The PDK used here is IHP SG13G2 with a modified .lib file: the timing, capacitance and power values were changed, while the .lef, .gds and wire RC files are unchanged. All results below are for the modified .lib, and differ from what the original PDK gives.

--- config.mk ---
export PLATFORM = ihp-sg13g2
export DESIGN_NAME = mul_div_unit_flat
export DESIGN_NICKNAME = d
export VERILOG_FILES = /design/src/rtl/mul_div_unit_if.sv /design/src/rtl/mul_div_unit.sv /design/src/flat_wrapper.sv
export SDC_FILE = /design/constraint.sdc
export NUM_CORES = 1
export LEC_CHECK = 0
export BUFFER_PORTS_ARGS = -buffer_cell sg13g2_buf_2
export CORE_MARGIN = 24
export CORE_UTILIZATION = 40
export DETAILED_ROUTE_END_ITERATION = 10
export LIB_FILES = /design/modified/sg13g2_stdcell_typ_1p20V_25C.lib
export PLACE_DENSITY = 0.68
export SYNTH_ARGS = -nofsm -noshare
export SYNTH_HDL_FRONTEND = slang
export SYNTH_SLANG_ARGS = --single-unit
--- constraint.sdc ---
create_clock -name clk -period 3.9 [get_ports clk]
set_input_delay 0 -clock clk [delete_from_list [all_inputs] [get_ports clk]]
set_output_delay 0 -clock clk [all_outputs]
set_load 0.02 [all_outputs]
--- src/rtl/mul_div_unit_if.sv ---
// -----------------------------------------------------------------------------
// mul_div_unit_if
//   Request/response bundle between the EX stage and the multiply/divide unit.
//
//   Signals
//     req_valid  request present (EX -> MDU)
//     req_ready  unit can accept this cycle (MDU -> EX)
//     op         3-bit operation code (MULT/MULTU/DIV/DIVU/MTHI/MTLO/no-op)
//     src1       rs operand: multiplicand / dividend / MTHI-MTLO data
//     src2       rt operand: multiplier / divisor
//     flush      pipeline flush, aborts any in-flight operation
//     busy       unit is working on a mul/div (EX stalls on this)
//     done       one-cycle pulse when HI/LO take a mul/div result
//     hi, lo     architectural HI/LO registers
//
//   Modports
//     master  EX stage / testbench side
//     slave   mul_div_unit side
// -----------------------------------------------------------------------------
interface mul_div_unit_if #(
    parameter int DATA_W = 32
) ();
    logic              req_valid;
    logic              req_ready;
    logic [2:0]        op;
    logic [DATA_W-1:0] src1;
    logic [DATA_W-1:0] src2;
    logic              flush;
    logic              busy;
    logic              done;
    logic [DATA_W-1:0] hi;
    logic [DATA_W-1:0] lo;

    modport master (
        output req_valid, op, src1, src2, flush,
        input  req_ready, busy, done, hi, lo
    );

    modport slave (
        input  req_valid, op, src1, src2, flush,
        output req_ready, busy, done, hi, lo
    );
endinterface

--- src/rtl/mul_div_unit.sv ---
// -----------------------------------------------------------------------------
// mul_div_unit
//   Multi-cycle multiply/divide unit owning the MIPS32 HI/LO register pair.
//   Handles MULT, MULTU, DIV, DIVU (radix-2, one bit per cycle on operand
//   magnitudes, sign fixed up at the end) and MTHI/MTLO (written at accept).
//   Op codes: 000 MULT, 001 MULTU, 010 DIV, 011 DIVU, 100 MTHI, 101 MTLO,
//   11x no-op.
//
//   Ports
//     clk     rising-edge clock
//     resetn  asynchronous active-low reset
//     bus     mul_div_unit_if.slave (request handshake, flush, status, hi/lo)
//
//   Build option
//     MDU_FAST_MUL_EN  when defined, MULT/MULTU use a single-cycle 32x32
//                      product and skip the iterative phase (1-cycle latency).
//                      When undefined, every mul/div takes 33 cycles and no
//                      hardware multiplier is instantiated.
// -----------------------------------------------------------------------------
module mul_div_unit #(
    parameter int DATA_W = 32
) (
    input  logic          clk,
    input  logic          resetn,
    mul_div_unit_if.slave bus
);
    localparam int CNT_W = $clog2(DATA_W);

    typedef enum logic [1:0] {
        S_IDLE = 2'd0,
        S_CALC = 2'd1,
        S_FIX  = 2'd2
    } state_t;

    // Two's-complement negate when n is set.
    function automatic logic [DATA_W-1:0] cond_neg(input logic [DATA_W-1:0] v,
                                                   input logic n);
        return n ? ({DATA_W{1'b0}} - v) : v;
    endfunction

    function automatic logic [2*DATA_W-1:0] cond_neg2(input logic [2*DATA_W-1:0] v,
                                                      input logic n);
        return n ? ({(2*DATA_W){1'b0}} - v) : v;
    endfunction

    state_t              state_q, state_d;
    logic [CNT_W-1:0]    cnt_q, cnt_d;
    // Multiply: {partial product high, remaining multiplier bits}.
    // Divide:   {partial remainder, dividend bits shifting into quotient}.
    logic [2*DATA_W-1:0] acc_q, acc_d;
    // Multiplicand magnitude (mul) or divisor magnitude (div).
    logic [DATA_W-1:0]   opnd_q, opnd_d;
    logic                is_div_q, is_div_d;
    logic                neg_q, neg_d;      // negate product / quotient
    logic                rneg_q, rneg_d;    // negate remainder (dividend sign)
    logic                div0_q, div0_d;
    logic [DATA_W-1:0]   hi_q, hi_d;
    logic [DATA_W-1:0]   lo_q, lo_d;
    logic                done_q, done_d;

    logic                accept;
    logic                is_signed;
    logic                src1_neg, src2_neg;
    logic [DATA_W-1:0]   mag1, mag2;
    logic [DATA_W:0]     add_sum;
    logic [2*DATA_W-1:0] mul_step;
    logic [DATA_W:0]     rem_sh;
    logic                rem_ge;
    logic [DATA_W-1:0]   rem_sub;
    logic [2*DATA_W-1:0] div_step;
    logic [2*DATA_W-1:0] mul_res;
    logic [DATA_W-1:0]   quo_res, rem_res;

    assign bus.req_ready = (state_q == S_IDLE) && !bus.flush;
    assign bus.busy      = (state_q != S_IDLE);
    assign bus.done      = done_q;
    assign bus.hi        = hi_q;
    assign bus.lo        = lo_q;

    assign accept    = bus.req_valid && bus.req_ready;
    // op[0] distinguishes the unsigned variants of mul/div.
    assign is_signed = !bus.op[0];
    assign src1_neg  = is_signed && bus.src1[DATA_W-1];
    assign src2_neg  = is_signed && bus.src2[DATA_W-1];
    assign mag1      = cond_neg(bus.src1, src1_neg);
    assign mag2      = cond_neg(bus.src2, src2_neg);

    // Shift-add: add multiplicand into the high half when the current
    // multiplier bit is set, then shift the whole accumulator right.
    assign add_sum  = {1'b0, acc_q[2*DATA_W-1:DATA_W]} + {1'b0, opnd_q};
    assign mul_step = acc_q[0] ? {add_sum, acc_q[DATA_W-1:1]} : {1'b0, acc_q[2*DATA_W-1:1]};

    // Restoring divide: shift next dividend bit into the remainder and
    // subtract the divisor when it fits. The shifted remainder is always
    // below twice the divisor, so the difference fits in DATA_W bits.
    // A zero divisor always "fits", giving an all-ones quotient and the
    // dividend magnitude as remainder.
    assign rem_sh   = acc_q[2*DATA_W-1:DATA_W-1];
    assign rem_ge   = (rem_sh >= {1'b0, opnd_q});
    assign rem_sub  = rem_sh[DATA_W-1:0] - opnd_q;
    assign div_step = rem_ge ? {rem_sub, acc_q[DATA_W-2:0], 1'b1}
                             : {rem_sh[DATA_W-1:0], acc_q[DATA_W-2:0], 1'b0};

    assign mul_res = cond_neg2(acc_q, neg_q);
    assign quo_res = div0_q ? {DATA_W{1'b1}} : cond_neg(acc_q[DATA_W-1:0], neg_q);
    assign rem_res = cond_neg(acc_q[2*DATA_W-1:DATA_W], rneg_q);

    always_comb begin
        state_d  = state_q;
        cnt_d    = cnt_q;
        acc_d    = acc_q;
        opnd_d   = opnd_q;
        is_div_d = is_div_q;
        neg_d    = neg_q;
        rneg_d   = rneg_q;
        div0_d   = div0_q;
        hi_d     = hi_q;
        lo_d     = lo_q;
        done_d   = 1'b0;

        case (state_q)
            S_IDLE: begin
                if (accept) begin
                    case (bus.op)
                        3'b000, 3'b001: begin
                            is_div_d = 1'b0;
                            neg_d    = src1_neg ^ src2_neg;
                            rneg_d   = 1'b0;
                            div0_d   = 1'b0;
                            opnd_d   = mag1;
                            cnt_d    = '0;
`ifdef MDU_FAST_MUL_EN
                            acc_d    = {{DATA_W{1'b0}}, mag1} * {{DATA_W{1'b0}}, mag2};
                            state_d  = S_FIX;
`else
                            acc_d    = {{DATA_W{1'b0}}, mag2};
                            state_d  = S_CALC;
`endif
                        end
                        3'b010, 3'b011: begin
                            is_div_d = 1'b1;
                            neg_d    = src1_neg ^ src2_neg;
                            rneg_d   = src1_neg;
                            div0_d   = (bus.src2 == {DATA_W{1'b0}});
                            opnd_d   = mag2;
                            acc_d    = {{DATA_W{1'b0}}, mag1};
                            cnt_d    = '0;
                            state_d  = S_CALC;
                        end
                        3'b100:  hi_d = bus.src1;
                        3'b101:  lo_d = bus.src1;
                        default: ;
                    endcase
                end
            end
            S_CALC: begin
                acc_d = is_div_q ? div_step : mul_step;
                cnt_d = cnt_q + CNT_W'(1);
                if (cnt_q == {CNT_W{1'b1}}) begin
                    state_d = S_FIX;
                end
            end
            S_FIX: begin
                hi_d    = is_div_q ? rem_res : mul_res[2*DATA_W-1:DATA_W];
                lo_d    = is_div_q ? quo_res : mul_res[DATA_W-1:0];
                done_d  = 1'b1;
                state_d = S_IDLE;
            end
            default: state_d = S_IDLE;
        endcase

        // Flush aborts whatever is in flight and blocks the HI/LO write.
        if (bus.flush) begin
            state_d = S_IDLE;
            hi_d    = hi_q;
            lo_d    = lo_q;
            done_d  = 1'b0;
        end
    end

    always_ff @(posedge clk or negedge resetn) begin
        if (!resetn) begin
            state_q  <= S_IDLE;
            cnt_q    <= '0;
            acc_q    <= '0;
            opnd_q   <= '0;
            is_div_q <= 1'b0;
            neg_q    <= 1'b0;
            rneg_q   <= 1'b0;
            div0_q   <= 1'b0;
            hi_q     <= '0;
            lo_q     <= '0;
            done_q   <= 1'b0;
        end else begin
            state_q  <= state_d;
            cnt_q    <= cnt_d;
            acc_q    <= acc_d;
            opnd_q   <= opnd_d;
            is_div_q <= is_div_d;
            neg_q    <= neg_d;
            rneg_q   <= rneg_d;
            div0_q   <= div0_d;
            hi_q     <= hi_d;
            lo_q     <= lo_d;
            done_q   <= done_d;
        end
    end
endmodule
--- src/flat_wrapper.sv ---
// flat-port wrapper written by rule: the top's interface ports become plain ports
module mul_div_unit_flat 
#(
    parameter int DATA_W = 32
)
  (clk, resetn, bus_req_valid, bus_op, bus_src1, bus_src2, bus_flush, bus_req_ready, bus_busy, bus_done, bus_hi, bus_lo);
  mul_div_unit_if #(.DATA_W(DATA_W)) bus_i ();
  input  logic clk;
  input  logic resetn;
  input wire logic [$bits(bus_i.req_valid)-1:0] bus_req_valid;
  input wire logic [$bits(bus_i.op)-1:0] bus_op;
  input wire logic [$bits(bus_i.src1)-1:0] bus_src1;
  input wire logic [$bits(bus_i.src2)-1:0] bus_src2;
  input wire logic [$bits(bus_i.flush)-1:0] bus_flush;
  output wire logic [$bits(bus_i.req_ready)-1:0] bus_req_ready;
  output wire logic [$bits(bus_i.busy)-1:0] bus_busy;
  output wire logic [$bits(bus_i.done)-1:0] bus_done;
  output wire logic [$bits(bus_i.hi)-1:0] bus_hi;
  output wire logic [$bits(bus_i.lo)-1:0] bus_lo;
  assign bus_i.req_valid = bus_req_valid;
  assign bus_i.op = bus_op;
  assign bus_i.src1 = bus_src1;
  assign bus_i.src2 = bus_src2;
  assign bus_i.flush = bus_flush;
  assign bus_req_ready = bus_i.req_ready;
  assign bus_busy = bus_i.busy;
  assign bus_done = bus_i.done;
  assign bus_hi = bus_i.hi;
  assign bus_lo = bus_i.lo;
  mul_div_unit #(.DATA_W(DATA_W)) u_core (.clk(clk), .resetn(resetn), .bus(bus_i));
endmodule
--- ihp-sg13g2_excerpts/config.mk ---
# Excerpt of ihp-sg13g2/config.mk
# The design's config.mk overrides what is set with ?=.
export DONT_USE_CELLS += \
sg13g2_lgcp_1 \
sg13g2_sighold \
sg13g2_slgcp_1 \
sg13g2_dfrbp_2
export MIN_ROUTING_LAYER    ?= Metal2
export MAX_ROUTING_LAYER    ?= Metal5
--- ihp-sg13g2_excerpts/tech.lef ---
# Excerpt of ihp-sg13g2/lef/sg13g2_tech.lef
LAYER Metal1
  TYPE ROUTING ;
  DIRECTION HORIZONTAL ;
  PITCH 0.42 ;
  WIDTH 0.16 ;
END Metal1
LAYER Metal2
  TYPE ROUTING ;
  DIRECTION VERTICAL ;
  PITCH 0.48 ;
  WIDTH 0.20 ;
END Metal2
LAYER Metal3
  TYPE ROUTING ;
  DIRECTION HORIZONTAL ;
  PITCH 0.42 ;
  WIDTH 0.20 ;
END Metal3
LAYER Metal4
  TYPE ROUTING ;
  DIRECTION VERTICAL ;
  PITCH 0.48 ;
  WIDTH 0.20 ;
END Metal4
LAYER Metal5
  TYPE ROUTING ;
  DIRECTION HORIZONTAL ;
  PITCH 0.42 ;
  WIDTH 0.20 ;
END Metal5
# Excerpt of ihp-sg13g2/lef/sg13g2_stdcell.lef
SITE CoreSite
  CLASS CORE ;
  SIZE 0.48 BY 3.78 ;
END CoreSite
--- ihp-sg13g2_excerpts/setRC.tcl ---
# Excerpt of ihp-sg13g2/setRC.tcl
# kohm/um and pF/um, for estimates until the routed wires are extracted.
set_layer_rc -layer Metal2 -resistance 2.53519E-03 -capacitance 1.69121E-04
set_layer_rc -layer Metal3 -resistance 1.54329E-03 -capacitance 1.82832E-04
set_layer_rc -layer Metal4 -resistance 6.31424E-04 -capacitance 1.66454E-04
set_layer_rc -layer Metal5 -resistance 6.84051E-04 -capacitance 8.57431E-05
set_wire_rc -signal -resistance 2.07259E-03 -capacitance 1.73072E-04
set_wire_rc -clock -resistance 2.48603E-03 -capacitance 1.44812E-04
--- ihp-sg13g2_excerpts/modified/cells.lib ---
/* Modified .lib (not the original IHP SG13G2 values) */
/* Excerpt of the modified library that the flow read. It holds, for a selection of cell families,
   the type with the most total area after synthesis of run 1. It also covers part of the worst
   setup path after synthesis of run 1. Delay tables are given for some arcs of that path, cut to
   the rows and columns near its slews and loads. Where several tables fit an arc's edges, the
   slowest sets its delay; tables that set no delay on this path are left out. The other tables are
   samples, cut to their first index points. Everything else is left out. */
/* /design/modified/sg13g2_stdcell_typ_1p20V_25C.lib (modified) */
library (sg13g2_stdcell_typ_1p20V_25C) {
  delay_model : table_lookup;
  capacitive_load_unit (1,pf);
  leakage_power_unit : "1pW";
  time_unit : "1ns";
  voltage_unit : "1V";
  nom_voltage : 1.2;
  power_lut_template (POWER_7x7ds1) {
    variable_1 : input_transition_time;
    variable_2 : total_output_net_capacitance;
  }
  lu_table_template (TIMING_DELAY_7x7ds1) {
    variable_1 : input_net_transition;
    variable_2 : total_output_net_capacitance;
  }
  power_lut_template (passive_POWER_7x1ds1) {
    variable_1 : input_transition_time;
  }
  cell (sg13g2_a21oi_1) {
    area : 9.072;
    cell_leakage_power : 73.2653;
    pin (Y) {
      direction : "output";
      function : "!((A1*A2)+B1)";
    }
    pin (A1) {
      direction : "input";
      capacitance : 0.00301392;
    }
    pin (A2) {
      direction : "input";
      capacitance : 0.00304949;
    }
    pin (B1) {
      direction : "input";
      capacitance : 0.00287829;
    }
  }
  cell (sg13g2_a221oi_1) {
    area : 14.5152;
    pin (Y) {
      direction : "output";
      function : "!((A1*A2)+(B1*B2)+C1)";
      timing () {
        related_pin : "A2";
        timing_sense : negative_unate;
        timing_type : combinational;
        when : "(A1 * B1 * !B2 * !C1)";
        cell_rise (TIMING_DELAY_7x7ds1) {
          index_1 ("0.0186, 0.0966, 0.174");
          index_2 ("0.001, 0.0234");
          values ( \
            "0.155394, 0.416945", \
            "0.195043, 0.458242", \
            "0.221979, 0.488921" \
          );
        }
      }
    }
    pin (A1) {
      direction : "input";
      capacitance : 0.00296655;
    }
    pin (A2) {
      direction : "input";
      capacitance : 0.00300247;
    }
    pin (B1) {
      direction : "input";
      capacitance : 0.00292453;
    }
    pin (B2) {
      direction : "input";
      capacitance : 0.00302059;
    }
    pin (C1) {
      direction : "input";
      capacitance : 0.0028559;
    }
  }
  cell (sg13g2_and2_1) {
    area : 9.072;
    cell_leakage_power : 192.654;
    pin (X) {
      direction : "output";
      function : "(A*B)";
      timing () {
        related_pin : "A";
        timing_sense : positive_unate;
        timing_type : combinational;
        cell_rise (TIMING_DELAY_7x7ds1) {
          index_1 ("0.0186, 0.0966, 0.174");
          index_2 ("0.001, 0.0234");
          values ( \
            "0.0649715, 0.13238", \
            "0.0965175, 0.16488", \
            "0.117219, 0.186391" \
          );
        }
      }
    }
    pin (A) {
      direction : "input";
      capacitance : 0.00261884;
    }
    pin (B) {
      direction : "input";
      capacitance : 0.0026122;
    }
  }
  cell (sg13g2_buf_1) {
    area : 7.2576;
    cell_leakage_power : 118.039;
    pin (X) {
      direction : "output";
      function : "A";
      timing () {
        related_pin : "A";
        timing_sense : positive_unate;
        timing_type : combinational;
        cell_rise (TIMING_DELAY_7x7ds1) {
          index_1 ("0.0966, 0.174");
          index_2 ("0.001, 0.0234");
          values ( \
            "0.0879528, 0.158182", \
            "0.110015, 0.181026" \
          );
        }
      }
    }
    pin (A) {
      direction : "input";
      capacitance : 0.00285187;
    }
  }
  cell (sg13g2_dfrbpq_1) {
    area : 48.9888;
    cell_leakage_power : 393.097;
    pin (Q) {
      direction : "output";
      function : "IQ";
      timing () {
        related_pin : "CLK";
        timing_sense : non_unate;
        timing_type : rising_edge;
        cell_fall (TIMING_DELAY_7x7ds1) {
          index_1 ("0.0186, 0.0966");
          index_2 ("0.001, 0.0234");
          values ( \
            "0.209828, 0.2844", \
            "0.260976, 0.33572" \
          );
        }
      }
    }
    pin (CLK) {
      direction : "input";
      capacitance : 0.00276968;
      internal_power () {
        rise_power (passive_POWER_7x1ds1) {
          index_1 ("0.0186, 0.0966, 0.174");
          values ( \
            "0.0165702, 0.0159907, 0.0160303" \
          );
        }
      }
    }
    pin (D) {
      direction : "input";
      capacitance : 0.00141962;
    }
    pin (RESET_B) {
      direction : "input";
      capacitance : 0.00508666;
    }
    ff (IQ,IQN) {
      clear : "RESET_B'";
      clocked_on : "CLK";
      next_state : "D";
    }
  }
  cell (sg13g2_inv_1) {
    area : 5.4432;
    cell_leakage_power : 44.7323;
    pin (Y) {
      direction : "output";
      function : "!(A)";
      timing () {
        related_pin : "A";
        timing_sense : negative_unate;
        timing_type : combinational;
        cell_rise (TIMING_DELAY_7x7ds1) {
          index_1 ("0.0186, 0.0966");
          index_2 ("0.001, 0.0234, 0.039");
          values ( \
            "0.034343, 0.141778, 0.213989", \
            "0.0665218, 0.212723, 0.287811" \
          );
        }
      }
    }
    pin (A) {
      direction : "input";
      capacitance : 0.0041578;
    }
  }
  cell (sg13g2_mux2_1) {
    area : 18.144;
    cell_leakage_power : 332.558;
    pin (X) {
      direction : "output";
      function : "(!S*A0)+(S*A1)";
      timing () {
        related_pin : "S";
        timing_sense : negative_unate;
        timing_type : combinational;
        when : "(A0 * !A1)";
        cell_fall (TIMING_DELAY_7x7ds1) {
          index_1 ("0.0966, 0.174, 0.3294");
          index_2 ("0.001, 0.0234");
          values ( \
            "0.190911, 0.264177", \
            "0.214525, 0.28766", \
            "0.248398, 0.321637" \
          );
        }
      }
    }
    pin (A0) {
      direction : "input";
      capacitance : 0.00336447;
    }
    pin (A1) {
      direction : "input";
      capacitance : 0.00349038;
    }
    pin (S) {
      direction : "input";
      capacitance : 0.00611088;
    }
  }
  cell (sg13g2_nand2_1) {
    area : 7.2576;
    cell_leakage_power : 80.4331;
    pin (Y) {
      direction : "output";
      function : "!(A*B)";
    }
    pin (A) {
      direction : "input";
      capacitance : 0.00421346;
    }
    pin (B) {
      direction : "input";
      capacitance : 0.00434806;
    }
  }
  cell (sg13g2_nand4_1) {
    area : 10.8864;
    pin (Y) {
      direction : "output";
      function : "!(A*B*C*D)";
      timing () {
        related_pin : "B";
        timing_sense : negative_unate;
        timing_type : combinational;
        cell_fall (TIMING_DELAY_7x7ds1) {
          index_1 ("0.0186, 0.0966");
          index_2 ("0.001, 0.0234");
          values ( \
            "0.0883168, 0.309006", \
            "0.12041, 0.348719" \
          );
        }
      }
    }
    pin (A) {
      direction : "input";
      capacitance : 0.0041917;
    }
    pin (B) {
      direction : "input";
      capacitance : 0.0043951;
    }
    pin (C) {
      direction : "input";
      capacitance : 0.00442244;
    }
    pin (D) {
      direction : "input";
      capacitance : 0.00437904;
    }
  }
  cell (sg13g2_nor2_1) {
    area : 7.2576;
    cell_leakage_power : 54.7295;
    pin (Y) {
      direction : "output";
      function : "!(A+B)";
    }
    pin (A) {
      direction : "input";
      capacitance : 0.00361841;
    }
    pin (B) {
      direction : "input";
      capacitance : 0.00347368;
    }
  }
  cell (sg13g2_nor3_2) {
    area : 16.3296;
    pin (Y) {
      direction : "output";
      function : "!(A+B+C)";
      timing () {
        related_pin : "C";
        timing_sense : negative_unate;
        timing_type : combinational;
        cell_rise (TIMING_DELAY_7x7ds1) {
          index_1 ("0.0186, 0.0966");
          index_2 ("0.001, 0.0468");
          values ( \
            "0.0546315, 0.299161", \
            "0.0820423, 0.33375" \
          );
        }
      }
    }
    pin (A) {
      direction : "input";
      capacitance : 0.00685403;
    }
    pin (B) {
      direction : "input";
      capacitance : 0.00684464;
    }
    pin (C) {
      direction : "input";
      capacitance : 0.0066305;
    }
  }
  cell (sg13g2_o21ai_1) {
    area : 9.072;
    cell_leakage_power : 102.578;
    pin (Y) {
      direction : "output";
      function : "!((A1+A2)*B1)";
      timing () {
        related_pin : "A2";
        timing_sense : negative_unate;
        timing_type : combinational;
        cell_fall (TIMING_DELAY_7x7ds1) {
          index_1 ("0.0966, 0.174, 0.3294");
          index_2 ("0.001, 0.0234");
          values ( \
            "0.0744531, 0.200802", \
            "0.0895728, 0.235206", \
            "0.107459, 0.290609" \
          );
        }
      }
      internal_power () {
        related_pin : "B1";
        rise_power (POWER_7x7ds1) {
          index_1 ("0.0186, 0.0966");
          index_2 ("0.001, 0.0234, 0.039");
          values ( \
            "0.0024166, 0.00314943, 0.00313855", \
            "0.00219775, 0.00281263, 0.00286824" \
          );
        }
      }
    }
    pin (A1) {
      direction : "input";
      capacitance : 0.00465274;
    }
    pin (A2) {
      direction : "input";
      capacitance : 0.00461003;
    }
    pin (B1) {
      direction : "input";
      capacitance : 0.00442929;
    }
  }
  cell (sg13g2_or2_1) {
    area : 9.072;
    cell_leakage_power : 147.066;
    pin (X) {
      direction : "output";
      function : "(A+B)";
    }
    pin (A) {
      direction : "input";
      capacitance : 0.00264156;
    }
    pin (B) {
      direction : "input";
      capacitance : 0.00245792;
    }
  }
  cell (sg13g2_or3_1) {
    area : 12.7008;
    pin (X) {
      direction : "output";
      function : "(A+B+C)";
      timing () {
        related_pin : "B";
        timing_sense : positive_unate;
        timing_type : combinational;
        cell_fall (TIMING_DELAY_7x7ds1) {
          index_1 ("0.0186, 0.0966, 0.174");
          index_2 ("0.001, 0.0234, 0.039");
          values ( \
            "0.157572, 0.249806, 0.296348", \
            "0.192215, 0.284778, 0.331822", \
            "0.217918, 0.312427, 0.359781" \
          );
        }
      }
    }
    pin (A) {
      direction : "input";
      capacitance : 0.00277583;
    }
    pin (B) {
      direction : "input";
      capacitance : 0.00270456;
    }
    pin (C) {
      direction : "input";
      capacitance : 0.0025713;
    }
  }
  cell (sg13g2_xnor2_1) {
    area : 14.5152;
    cell_leakage_power : 231.773;
    pin (Y) {
      direction : "output";
      function : "!(A^B)";
      timing () {
        related_pin : "B";
        timing_sense : positive_unate;
        timing_type : combinational;
        when : "A";
        cell_rise (TIMING_DELAY_7x7ds1) {
          index_1 ("0.174, 0.3294");
          index_2 ("0.001, 0.0234");
          values ( \
            "0.216589, 0.339809", \
            "0.270263, 0.397928" \
          );
        }
      }
      internal_power () {
        related_pin : "B";
        rise_power (POWER_7x7ds1) {
          index_1 ("0.0186, 0.0966");
          index_2 ("0.001, 0.0234, 0.039");
          values ( \
            "0.00811375, 0.00808003, 0.00789595", \
            "0.00776982, 0.00793062, 0.00789155" \
          );
        }
      }
    }
    pin (A) {
      direction : "input";
      capacitance : 0.00674615;
    }
    pin (B) {
      direction : "input";
      capacitance : 0.00610597;
    }
  }
}
Results with the modified .lib:
# [Use of the excerpt's cells after synthesis of run 1]
[synth_cell_usage] lib_cell="dfrbpq_1" n=172 area_um2=8426.1
[synth_cell_usage] lib_cell="xnor2_1" n=171 area_um2=2482.1
[synth_cell_usage] lib_cell="o21ai_1" n=237 area_um2=2150.1
[synth_cell_usage] lib_cell="nand2_1" n=222 area_um2=1611.2
[synth_cell_usage] lib_cell="a21oi_1" n=168 area_um2=1524.1
[synth_cell_usage] lib_cell="nor2_1" n=205 area_um2=1487.8
[synth_cell_usage] lib_cell="buf_1" n=193 area_um2=1400.7
[synth_cell_usage] lib_cell="a221oi_1" n=60 area_um2=870.9
[synth_cell_usage] lib_cell="mux2_1" n=36 area_um2=653.2
[synth_cell_usage] lib_cell="inv_1" n=93 area_um2=506.2
[synth_cell_usage] lib_cell="or2_1" n=37 area_um2=335.7
[synth_cell_usage] lib_cell="and2_1" n=25 area_um2=226.8
[synth_cell_usage] lib_cell="nand4_1" n=15 area_um2=163.3
[synth_cell_usage] lib_cell="or3_1" n=10 area_um2=127.0
[synth_cell_usage] lib_cell="nor3_2" n=7 area_um2=114.3
[synth_cell_usage] lib_cell="types not in the excerpt (23)" n=507 area_um2=5785.8
[synth_cell_usage] lib_cell="total" n=2158 area_um2=27865.2

# [Worst setup path after synthesis of run 1, arc by arc]
# Ideal clock, no wire load.
[synth_path_start] kind="register to register" launch_clk_at_ns=0.0000
[synth_path_arcs] lib_cell="dfrbpq_1" pins="CLK to Q" edge_in_out="rise to fall" input_transition_ns=0.0000 load_cap_pF=0.0109 arc_delay_ns=0.2305 t_out_ns=0.2305
[synth_path_arcs] lib_cell="buf_2" pins="A to X" edge_in_out="fall to fall" input_transition_ns=0.0582 load_cap_pF=0.0460 arc_delay_ns=0.1490 t_out_ns=0.3795
[synth_path_arcs] lib_cell="a22oi_1" pins="A1 to Y" edge_in_out="fall to rise" input_transition_ns=0.0860 load_cap_pF=0.0049 arc_delay_ns=0.1332 t_out_ns=0.5127
[synth_path_arcs] lib_cell="o21ai_1" pins="A2 to Y" edge_in_out="rise to fall" input_transition_ns=0.1146 load_cap_pF=0.0030 arc_delay_ns=0.0894 t_out_ns=0.6021
[synth_path_arcs] lib_cell="a221oi_1" pins="B2 to Y" edge_in_out="fall to rise" input_transition_ns=0.0518 load_cap_pF=0.0029 arc_delay_ns=0.1789 t_out_ns=0.7810
[synth_path_arcs] lib_cell="buf_1" pins="A to X" edge_in_out="rise to rise" input_transition_ns=0.1405 load_cap_pF=0.0149 arc_delay_ns=0.1444 t_out_ns=0.9253
[synth_path_arcs] lib_cell="or3_1" pins="C to X" edge_in_out="rise to rise" input_transition_ns=0.0768 load_cap_pF=0.0071 arc_delay_ns=0.1252 t_out_ns=1.0505
[synth_path_arcs] lib_cell="nand4_1" pins="B to Y" edge_in_out="rise to fall" input_transition_ns=0.0525 load_cap_pF=0.0087 arc_delay_ns=0.1793 t_out_ns=1.2299
[synth_path_arcs] lib_cell="o21ai_1" pins="A2 to Y" edge_in_out="fall to rise" input_transition_ns=0.1676 load_cap_pF=0.0196 arc_delay_ns=0.3022 t_out_ns=1.5320
[synth_path_arcs] lib_cell="a21oi_2" pins="A2 to Y" edge_in_out="rise to fall" input_transition_ns=0.2808 load_cap_pF=0.0064 arc_delay_ns=0.1575 t_out_ns=1.6896
[synth_path_arcs] lib_cell="nor3_2" pins="C to Y" edge_in_out="fall to rise" input_transition_ns=0.0913 load_cap_pF=0.0096 arc_delay_ns=0.1271 t_out_ns=1.8166
[synth_path_arcs] lib_cell="nor4_1" pins="C to Y" edge_in_out="rise to fall" input_transition_ns=0.1243 load_cap_pF=0.0027 arc_delay_ns=0.0837 t_out_ns=1.9003
[synth_path_arcs] lib_cell="or3_1" pins="B to X" edge_in_out="fall to fall" input_transition_ns=0.0600 load_cap_pF=0.0045 arc_delay_ns=0.1902 t_out_ns=2.0905
[synth_path_arcs] lib_cell="buf_4" pins="A to X" edge_in_out="fall to fall" input_transition_ns=0.0478 load_cap_pF=0.0161 arc_delay_ns=0.0922 t_out_ns=2.1827
[synth_path_arcs] lib_cell="a221oi_1" pins="A2 to Y" edge_in_out="fall to rise" input_transition_ns=0.0300 load_cap_pF=0.0061 arc_delay_ns=0.2212 t_out_ns=2.4039
[synth_path_arcs] lib_cell="xnor2_1" pins="B to Y" edge_in_out="rise to rise" input_transition_ns=0.1938 load_cap_pF=0.0062 arc_delay_ns=0.2520 t_out_ns=2.6559
[synth_path_arcs] lib_cell="mux2_1" pins="S to X" edge_in_out="rise to fall" input_transition_ns=0.1918 load_cap_pF=0.0028 arc_delay_ns=0.2242 t_out_ns=2.8800
[synth_path_arcs] lib_cell="a21o_1" pins="A2 to X" edge_in_out="fall to fall" input_transition_ns=0.0416 load_cap_pF=0.0014 arc_delay_ns=0.1454 t_out_ns=3.0255
[synth_path_end] t_arrival_ns=3.0255 required_ns=3.7346 path_slack_ns=0.7092

Results with the modified .lib:
==> results of run 1 <==
[power groups by stage]
stage | logic (uW) | clock network, uW | registers (uW)
5_1_grt | 5130 | 2890 | 5090
3_3_place_gp | 4570 | 0 | 5050
2_1_floorplan | 4040 | 0 | 4820
6_report | 4780 | 2790 | 5040
4_1_cts | 4680 | 2800 | 5030
3_5_place_dp | 4620 | 0 | 5060
[worst max-delay path, delay by kind of cell (launching register included)]
| kind | cells | cell delay, ns |
|---|---|---|
| AO/OA/AOI/OAI | 8 | 1.45 |
| AND/OR/NAND/NOR | 4 | 0.91 |
| buffers and inverters | 3 | 0.46 |
| flip-flops | 1 | 0.41 |
| XOR/XNOR | 1 | 0.26 |
[sequential cells by signal (all words and copies together), names as in the netlist]
signal / count
u_core.acc_q: 64
u_core.bus.done: 1
u_core.bus.hi: 32
u_core.bus.lo: 32
u_core.cnt_q: 5
u_core.div0_q: 1
u_core.is_div_q: 1
u_core.neg_q: 1
u_core.opnd_q: 32
u_core.rneg_q: 1
u_core.state_q: 2
[worst max-delay path by stage]
stage                                    to  slack [ns]  cells past startpoint
2_1_floorplan  u_core.acc_q[62]$_DFFE_PN0P_        0.71                     17
3_3_place_gp   u_core.acc_q[43]$_DFFE_PN0P_        0.21                     16
3_5_place_dp   u_core.acc_q[43]$_DFFE_PN0P_        0.14                     16
4_1_cts        u_core.acc_q[43]$_DFFE_PN0P_        0.13                     16
5_1_grt        u_core.acc_q[50]$_DFFE_PN0P_       0.006                     14
6_report       u_core.acc_q[40]$_DFFE_PN0P_        0.21                     16
[through the flow]
step	std cells	hold WS, ns	total power [uW]	util
after floorplan	2158	0.0773	8860	-
after global placement	2279	0.275	9610	0.417
after detailed placement	2279	0.272	9690	0.417
after CTS	2364	0.000412	12500	0.446
after global routing	2369	0.0295	13100	0.447
final	2369	0.0407	12600	0.447
[cell families (layout without fill, tap and decap cells)]
kind of cell	Yosys count	in the layout	synth area share
mux	36	36	0.0234
compound gates	583	583	0.213
xor+xnor	229	229	0.119
flops	172	172	0.302
buf+inv	357	568	0.0999
simple gates	781	781	0.242
[metal layers]
layer   wire, um  track usage  up-vias
Metal4      6060      0.00810        4
Metal5        38            0        -
Metal2     35700        0.238     7721
Metal3     32700        0.154      795
Metal1         -            -     7806
[layout make-up]
cell class,instances,area [um2],share of cell area
Clock buffer,61,1590,0.0518
Sequential cell,172,8430,0.274
Inverter,99,553,0.0180
Multi-Input combinational cell,1629,16700,0.543
Timing Repair Buffer,408,3480,0.113
[cells in the final DEF (no fill, tap or decap)]
cell / n
and4_1: 5
buf_1: 249
xor2_1: 58
buf_16: 16
nor2_2: 3
o21ai_1: 237
nand4_1: 15
nand2_1: 222
nand2b_1: 52
inv_1: 93
nor4_2: 10
nand3b_1: 13
or2_1: 37
a21o_1: 55
a221oi_1: 60
buf_8: 34
nor2b_1: 46
mux2_1: 36
and2_1: 25
inv_2: 5
nor2_1: 205
nand3_1: 40
buf_2: 142
a21oi_1: 167
nor3_2: 7
a22oi_1: 57
dlygate4sd3_1: 25
or4_1: 7
xnor2_1: 171
nor2b_2: 1
nor4_1: 14
dfrbpq_1: 172
a21oi_2: 7
inv_4: 1
and3_1: 7
buf_4: 3
or3_1: 10
nand2b_2: 3
nor3_1: 59
[timing repair]
action	4_1_cts	5_1_grt
resized for setup	0	2
endpoints found under the hold margin	32	1
hold buffers	24	1
setup buffers	0	4
setup endpoints to repair	0	14
==> impl_results.md, run 1 <==
- Antenna violations before repair: 0
- VDD IR max: 0.00849 V
- Final #Nets: 2430
- WHS Path Cells: 3
- Clk slew on worst S/H paths: 0.04 ns
- Yosys synthesis warning count: 1
- N_diodes: 0
- Cell with the most instances after synthesis: o21ai_1
- # clock sinks: 172
- Hold_sp: bus_src1[7]
- Max-fanout violation count: 1
- Yosys cell types: 38
- Critical Path RT: 4.16 ns
- Die Y-Extent: 312 um
- CP arrival: 3.95 ns
- P_leak: 2.20 uW
- Ys flop type: dfrbpq_1
- Row cnt: 69
- Worst reg2reg endpoint: u_core.acc_q[40]$_DFFE_PN0P_
- Area growth syn-to-layout: 10.3%
- Startpoint class of the critical path: register
- H-tree level count: 5
- Slew headroom: 0.747
- TNS Setup: 0 ns
- Min Clock Period, post-route: 3.69 ns
- Clk_skew: 0.0177 ns
- Worst-Skew Late Latency: 0.46 ns
- FF-to-FF Start: u_core.acc_q[33]$_DFFE_PN0P_
- Die ar.: 97300 um2
- # DRC: 0
- Finish-stage setup viols: 0
- Core outline area: 68700 um2
- Design Area, Final: 30700 um2
- CP max stage cell: dfrbpq_1
- Power Dens Cells: 411 nW/um2
- Failing checks: max-fanout violations
- Flop-to-flop setup slack: 0.21 ns
- Crit share post-route: 0.945
- Unrepaired setup endpoints after global routing: no
- CTS Buf Count: 49
- Number of max-cap violations: 0
- Status: finished, violations left
- CP cell instances: a221oi_1 -> nor3_1 -> or3_1 -> a21o_1 -> a221oi_1 -> buf_2 -> o21ai_1 -> a221oi_1 -> nor4_2 -> a21o_1 -> a21o_1 -> buf_2 -> buf_4 -> nand3_1 -> xnor2_1 -> o21ai_1
- RePlAce Congestion: 0.535
- Vias in the first global route: 15643
- Worst Reg-to-Reg Cells: 16
- Via Count: 16326
- Ports: 138
- Fin. max-slew vios: 0
- HPWL after DPL: 60.5 mm
- Crit-path max cell delay: 0.41 ns
- Comb pwr share: 0.379
- Dpl ws: 0.144 ns
- Net Switching: 3720 uW
- Mean Syn Cell Area: 12.9 um2
- GRT Total Usage: 0.0978
- Top post-synthesis cells by area: dfrbpq_1 (30%), xnor2_1 (8.9%), o21ai_1 (7.7%)
- Post-synth net total: 2229
- CP Max Fanout: 8
- CTS root buf: buf_8
- Slew @ Worst Pin: 0.635 ns
- Max Fclk: 0.271 GHz
- Post-synthesis cell count: 2158
- Final hold vios: 0
- PortBufs: 137
- Area fraction of the dominant cell type after synthesis: 0.302
- DP Area: 28700 um2
- First-pass GRT wire length: 112 mm
- Fillers: 4247
- Pin count of the biggest net entering global routing: 17
- WL per Instance: 31.4 um
- Final wirelength: 74.5 mm
- WS Path Type: register to register
- Hold Crit Endpoint: u_core.bus.hi[7]$_DFFE_PN0P_
- CTS tree: done
- Tapcells: 0
- Sequential Power Share: 0.399
- Sw frac: 0.295
- Initial Util: 0.405
- Clk pwr share: 0.221
- Sequential fraction of the synthesis area: 0.302
- CTS max path bufs: 3
- P_int: 8900 uW
- Setup slack after layout: 0.213 ns
- Share of layout cells above drive strength 1: 0.0979
- Detailed Routing Iterations Pass 1: 5
- Most frequent cells after synthesis: o21ai_1 (237), nand2_1 (222), nor2_1 (205), buf_1 (193), dfrbpq_1 (172)
- Die Width: 312 um
- Average via count per standard cell: 6.89
- Antenna-violating nets left: 0
- Post-synthesis cell area: 27900 um2
- DRC violation total after the first TritonRoute iteration: 1338
- Worst Setup SP: u_core.acc_q[33]$_DFFE_PN0P_
- Post-synthesis sequential element count: 172
- CP endpoint kind: register
- Top cell type by total area after synthesis: dfrbpq_1
- Total congestion overflow: 0
- Worst hold path type: input pin to register
No activity file was read; power rests on OpenSTA's default activity.
==> run 2, diff against run 1 <==
- CORE_MARGIN: 24 -> not set
- CORE_UTILIZATION: 40 -> 54
- PLACE_DENSITY: 0.68 -> 0.85
- clock period: 3.9 -> 4.37 ns (I/O delays scaled with it)
Results with the modified .lib:
==> impl_results.md, run 2 (synthesized netlist as in run 1, its figures left out) <==
- Status: finished, violations left
- Failing checks: max-fanout violations
- Pin count of the biggest net entering global routing: 17 (unchanged)
- Max reg flops: 64 (unchanged)
- Final core utilization: 0.603 (+0.156)
- Slew headroom: 0.717 (-0.0300)
- Worst hold path type: input pin to register
- Crit path top cell by count: a21o_1
- Flop-to-flop setup slack: 0.28 ns (+0.07 ns)
- CTS root buf: buf_8
- GRT Total Usage: 0.137 (+0.0387)
- Detailed Routing Iterations Pass 1: 5 (unchanged)
- Average via count per standard cell: 7.13 (+3.5%)
- Crit share post-route: 0.936 (-0.00985)
- Startpoint class of the critical path: register
- Most common cell after layout, fill and taps aside: o21ai_1
- Biggest register: u_core.acc_q
- CP cell instances: buf_1 -> nand2b_1 -> a221oi_1 -> a21o_1 -> a21o_1 -> a221oi_1 -> buf_2 -> o21ai_1 -> a221oi_1 -> nor4_2 -> a21o_1 -> a21o_1 -> buf_1 -> nand2_1 -> xor2_1 -> o21ai_1
- Post_cts resized: 0 (unchanged)
- Initial Util: 0.552 (+0.146)
- Clk_skew: 0.0182 ns (+0.000503 ns)
- CTS tree: done
- Min Clock Period, post-route: 4.09 ns (+0.401 ns)
- CTS max path bufs: 3 (unchanged)
- Via Count: 16670 (+2.1%)
- CTS Buf Count: 49 (unchanged)
- Unrepaired setup endpoints after global routing: no
- Number of max-cap violations: 0 (unchanged)
- Clk slew on worst S/H paths: 0.03 ns (about the same)
- Max-fanout violation count: 1 (unchanged)
- Area growth syn-to-layout: 9.28%
- WL per Instance: 30.8 um (-1.9%)
- First-pass GRT wire length: 111 mm (-1.1%)
- Ports: 138 (unchanged)
- Slew @ Worst Pin: 0.710 ns (+0.0751 ns)
- Tapcells: 0 (unchanged)
- Core outline area: 50500 um2 (-26%)
- CP arrival: 4.32 ns (+0.37 ns)
- Die Y-Extent: 262 um (-16%)
- VDD IR max: 0.00531 V (-37%)
- Vias in the first global route: 15551 (-0.59%)
- TNS Setup: 0 ns (unchanged)
- CP Max Fanout: 8 (unchanged)
- P_leak: 1.27 uW (-42%)
- Worst-Skew Late Latency: 0.45 ns (about the same)
- Max Fclk: 0.245 GHz (-9.8%)
- Total congestion overflow: 0 (unchanged)
- H-tree level count: 5 (unchanged)
- Die ar.: 68700 um2 (-29%)
- # clock sinks: 172 (unchanged)
- Share of layout cells above drive strength 1: 0.0954 (-0.00255)
- RePlAce Congestion: 0.557 (+4.2%)
- Final hold vios: 0 (unchanged)
- N_diodes: 0 (unchanged)
- Non-Filler Instances: 2338 (-1.3%)
- Row cnt: 59 (-14%)
- PortBufs: 137 (unchanged)
- Power Dens Cells: 367 nW/um2 (-11%)
- Fillers: 2627 (-38%)
- Finish-stage setup viols: 0 (unchanged)
- Fin. max-slew vios: 0 (unchanged)
- Antenna-violating nets left: 0 (unchanged)
- DRC violation total after the first TritonRoute iteration: 1660 (+24%)
- CP max stage cell: a21o_1
- Dpl cells: 2250 (-1.3%)
- HPWL after DPL: 57.0 mm (-5.7%)
- Die Width: 262 um (-16%)
- Most frequent cells in the layout: o21ai_1 (237), buf_1 (224), nand2_1 (222), nor2_1 (205), dfrbpq_1 (172)
- CP endpoint kind: register
- Final wirelength: 72.1 mm (-3.2%)
- # DRC: 0 (unchanged)
- Crit-path max cell delay: 0.36 ns (-0.05 ns)
- Final #Nets: 2399 (-1.3%)
- WS Path Type: register to register
- Antenna violations before repair: 0 (unchanged)
- Critical Path RT: 4.61 ns (+0.45 ns)
run 2: metrics by stage:
step                      total power, uW  hold WS [ns]  area (um2)  worst slack, ns
after floorplan                      7910        0.0773       27900             1.18
after global placement               8390         0.256       28400            0.537
after detailed placement             8500         0.256       28400            0.328
after CTS                           11000        0.0148       30400            0.278
after global routing                11600        0.0219       30500          0.00173
final                               11200        0.0390       30500            0.281
run 2: cell type report:
| class | instances | area, um2 | share of cell area |
|---|---|---|---|
| Multi-Input combinational cell | 1629 | 16700 | 0.547 |
| Sequential cell | 172 | 8430 | 0.277 |
| Timing Repair Buffer | 377 | 3220 | 0.106 |
| Clock buffer | 61 | 1590 | 0.0523 |
| Inverter | 99 | 553 | 0.0182 |
run 2: where the power goes:
| group | internal (uW) | switching, uW | total [uW] |
|---|---|---|---|
| Clock | 1890 | 615 | 2500 |
| Combinational | 1870 | 2250 | 4120 |
| Sequential | 4080 | 451 | 4530 |
run 2: routing by layer:
| layer | vias to the layer above | global-route usage | wire length [um] |
|---|---|---|---|
| Metal1 | 7726 | - | - |
| Metal2 | 7665 | 0.335 | 32100 |
| Metal3 | 1240 | 0.207 | 30800 |
| Metal5 | - | 0.00151 | 497 |
| Metal4 | 39 | 0.0175 | 8740 |
run 2: path summary, 6_finish.rpt:
| kind | depth (start not counted) | to | startpoint |
|---|---|---|---|
| worst max-delay path | 16 | u_core.acc_q[41]$_DFFE_PN0P_ | u_core.opnd_q[6]$_DFFE_PN0P_ |
| worst min-delay path | 3 | u_core.bus.hi[14]$_DFFE_PN0P_ | bus_src1[14] |
| worst max register to register | 16 | u_core.acc_q[41]$_DFFE_PN0P_ | u_core.opnd_q[6]$_DFFE_PN0P_ |
| worst min register to register | 2 | u_core.opnd_q[31]$_DFFE_PN0P_ | u_core.opnd_q[31]$_DFFE_PN0P_ |
| max in group asynchronous | 7 | u_core.opnd_q[29]$_DFFE_PN0P_ | resetn |
| min in group asynchronous | 2 | u_core.bus.hi[7]$_DFFE_PN0P_ | resetn |
run 2: repair_timing:
action,in CTS,in global routing
setup endpoints to repair,0,2
hold endpoints to repair,34,0
setup buffers,0,1
hold buffers,26,0
run 2: worst max-delay path, delay by kind of cell, from the launching register on:
family                    cells  cell delay (ns)
AOI/OAI and AO/OA             9             2.04
and+or+nand+nor               3             0.71
buffers and inverters         3             0.62
DFF                           1             0.26
xor gates and xnor gates      1             0.26
==> run 3, diff against run 2 <==
- clock period: 4.37 -> 3.8 ns (I/O delays scaled with it)
Results with the modified .lib:
==> impl_results.md, run 3 (synthesized netlist as in run 1, its figures left out) <==
- Area growth syn-to-layout: 10.6%
- Startpoint class of the critical path: register
- Final wirelength: 73.4 mm (+1.8%)
- CP cell instances: inv_1 -> nand2_1 -> o21ai_1 -> or2_1 -> inv_1 -> nand2_1 -> o21ai_1 -> a221oi_1 -> nor4_2 -> a21o_1 -> a21o_1 -> buf_2 -> nand3_1 -> xnor2_1 -> o21ai_1
- CTS root buf: buf_8
- Pin count of the biggest net entering global routing: 17 (unchanged)
- Worst reg2reg endpoint: u_core.acc_q[40]$_DFFE_PN0P_
- Failing checks: max-fanout violations
- Finish-stage setup viols: 0 (unchanged)
- Worst hold path type: input pin to register
- Register Area: 8430 um2 (about the same)
- Most frequent cells in the layout: buf_1 (265), o21ai_1 (237), nand2_1 (222), nor2_1 (205), xnor2_1 (171)
- N_diodes: 0 (unchanged)
- Fillers: 2629 (+0.076%)
- H-tree level count: 5 (unchanged)
- CP max stage cell: inv_1
- Min Clock Period, post-route: 3.66 ns (-0.426 ns)
- DRC violation total after the first TritonRoute iteration: 1844 (+11%)
- Total congestion overflow: 0 (unchanged)
- Ports: 138 (unchanged)
- CP endpoint kind: register
- Clk_skew: 0.0114 ns (-0.00676 ns)
- Critical path depth: 15 (-1)
- FF-to-FF Start: u_core.acc_q[50]$_DFFE_PN0P_
- VDD IR max: 0.00876 V (+65%)
- Tapcells: 0 (unchanged)
- # clock sinks: 172 (unchanged)
- Dpl cells: 2290 (+1.8%)
- # DRC: 0 (unchanged)
- Status: finished, violations left
- Power Dens Cells: 424 nW/um2 (+16%)
- Row cnt: 59 (unchanged)
- Vias in the first global route: 15973 (+2.7%)
- CTS max path bufs: 3 (unchanged)
- Crit share post-route: 0.964 (+0.0282)
- Core outline area: 50500 um2 (unchanged)
- Antenna-violating nets left: 0 (unchanged)
- Antenna violations before repair: 0 (unchanged)
- Worst-Skew Late Latency: 0.44 ns (about the same)
- CP top delay family: compound AO/OA/AOI/OAI gates
- GRT Total Usage: 0.138 (+0.00126)
- WS Path Type: register to register
- CTS tree: done
- Detailed Routing Iterations Pass 1: 5 (unchanged)
- TNS Setup: 0 ns (unchanged)
- Biggest register: u_core.acc_q
- Crit path top cell by count: o21ai_1
- Average via count per standard cell: 7.11 (-0.29%)
- Overall Power: 13100 uW (+17%)
- P_leak: 1.25 uW (-1.3%)
- Sum of buffers and inverters on the critical path: 3 (unchanged)
- Number of max-cap violations: 0 (unchanged)
- Final hold vios: 0 (unchanged)
- CTS Buf Count: 49 (unchanged)
- CP arrival: 3.91 ns (-0.41 ns)
- Die Y-Extent: 262 um (unchanged)
- RePlAce Congestion: 0.550 (-1.3%)
- First-pass GRT wire length: 112 mm (+1.0%)
- Crit-path max cell delay: 0.38 ns (+0.02 ns)
- Max-fanout violation count: 1 (unchanged)
- Clk slew on worst S/H paths: 0.03 ns (about the same)
- Fin. max-slew vios: 0 (unchanged)
- Slew headroom: 0.721 (+0.00405)
- Initial Util: 0.552 (unchanged)
- Hold Slack: 0.0471 ns (+0.00814 ns)
- HPWL after DPL: 58.6 mm (+2.7%)
- Final #Nets: 2448 (+2.0%)
- Worst Setup SP: u_core.acc_q[50]$_DFFE_PN0P_
- Max Fclk: 0.273 GHz (+12%)
- Worst setup path endpoint: u_core.acc_q[40]$_DFFE_PN0P_
- Worst Reg-to-Reg Cells: 15 (-1)
- Non-Filler Instances: 2387 (+2.1%)
- Most common cell after layout, fill and taps aside: buf_1
- Footprint of the multi-input gates: 16700 um2 (about the same)
- Slew @ Worst Pin: 0.700 ns (-0.0102 ns)
- Via Count: 16970 (+1.8%)
- PortBufs: 137 (unchanged)
- CP Max Fanout: 8 (unchanged)
- Flop-to-flop setup slack: 0.14 ns (-0.14 ns)
- WL per Instance: 30.7 um (-0.31%)
- Die Width: 262 um (unchanged)
- Max reg flops: 64 (unchanged)
- Share of layout cells above drive strength 1: 0.100 (+0.00475)
- Die ar.: 68700 um2 (unchanged)
- Critical Path RT: 4.05 ns (-0.56 ns)
==> run 3: cell types whose count changed in the layout (fill, tap and decap cells not counted), sizes merged <==
cell / change
buf: +52
dlygate4sd3: -3
==> run 3: final cells by class <==
type                            count  area share
Multi-Input combinational cell   1629       0.541
Inverter                           99      0.0180
Timing Repair Buffer              426       0.116
Sequential cell                   172       0.274
Clock buffer                       61      0.0516
==> run 3: how the worst min path moves through the flow <==
stage | start | to | slack, ns | cells past startpoint
2_1_floorplan | bus_flush | u_core.state_q[1]$_DFFE_PN0P_ | 0.08 | 1
3_3_place_gp | bus_flush | u_core.state_q[1]$_DFFE_PN0P_ | 0.27 | 2
3_5_place_dp | bus_flush | u_core.state_q[1]$_DFFE_PN0P_ | 0.27 | 2
4_1_cts | bus_src1[3] | u_core.bus.hi[3]$_DFFE_PN0P_ | 0.01 | 3
5_1_grt | bus_src1[13] | u_core.bus.hi[13]$_DFFE_PN0P_ | 0.05 | 3
6_report | bus_src1[10] | u_core.bus.hi[10]$_DFFE_PN0P_ | 0.05 | 3
==> run 3: per-stage QoR <==
stage	utilization	cell area (um2)	setup WS (ns)
after global routing	0.610	30800	-0.0245
after CTS	0.608	30700	0.0644
after global placement	0.569	28700	0.252
final	0.610	30800	0.137
after detailed placement	0.569	28700	-0.0101
after floorplan	-	27900	0.609
==> run 3: routing by layer <==
layer   track usage  up-vias  wire (um)  part of all wire
Metal1            -     7844          -                 -
Metal2        0.334     7806      32600              0.44
Metal3        0.209     1295      31300              0.43
Metal4       0.0240       25       9320              0.13
Metal5            0        -        157            0.0021
==> run 3: power breakdown <==
group,internal [uW],switching (uW)
Clock,2170,715
Sequential,4700,476
Combinational,2290,2730
Total,9160,3920
==> run 3: timing repair <==
action / in CTS / in global routing
pin swaps: 1 / 8
gates resized for setup: 0 / 6
endpoints found under the setup margin: 19 / 33
setup buffers: 1 / 12
endpoints found under the hold margin: 26 / 0
hold buffers: 23 / 0
==> run 3: worst reg2reg max path: stages, from the launching register on <==
cell and delay (ns):
dfrbpq_1 0.37, inv_1 0.38, nand2_1 0.16, o21ai_1 0.18, or2_1 0.21, inv_1 0.09
nand2_1 0.13, o21ai_1 0.26, a221oi_1 0.16, nor4_2 0.28, a21o_1 0.24, a21o_1 0.27
buf_2 0.22, nand3_1 0.16, xnor2_1 0.24, o21ai_1 0.13
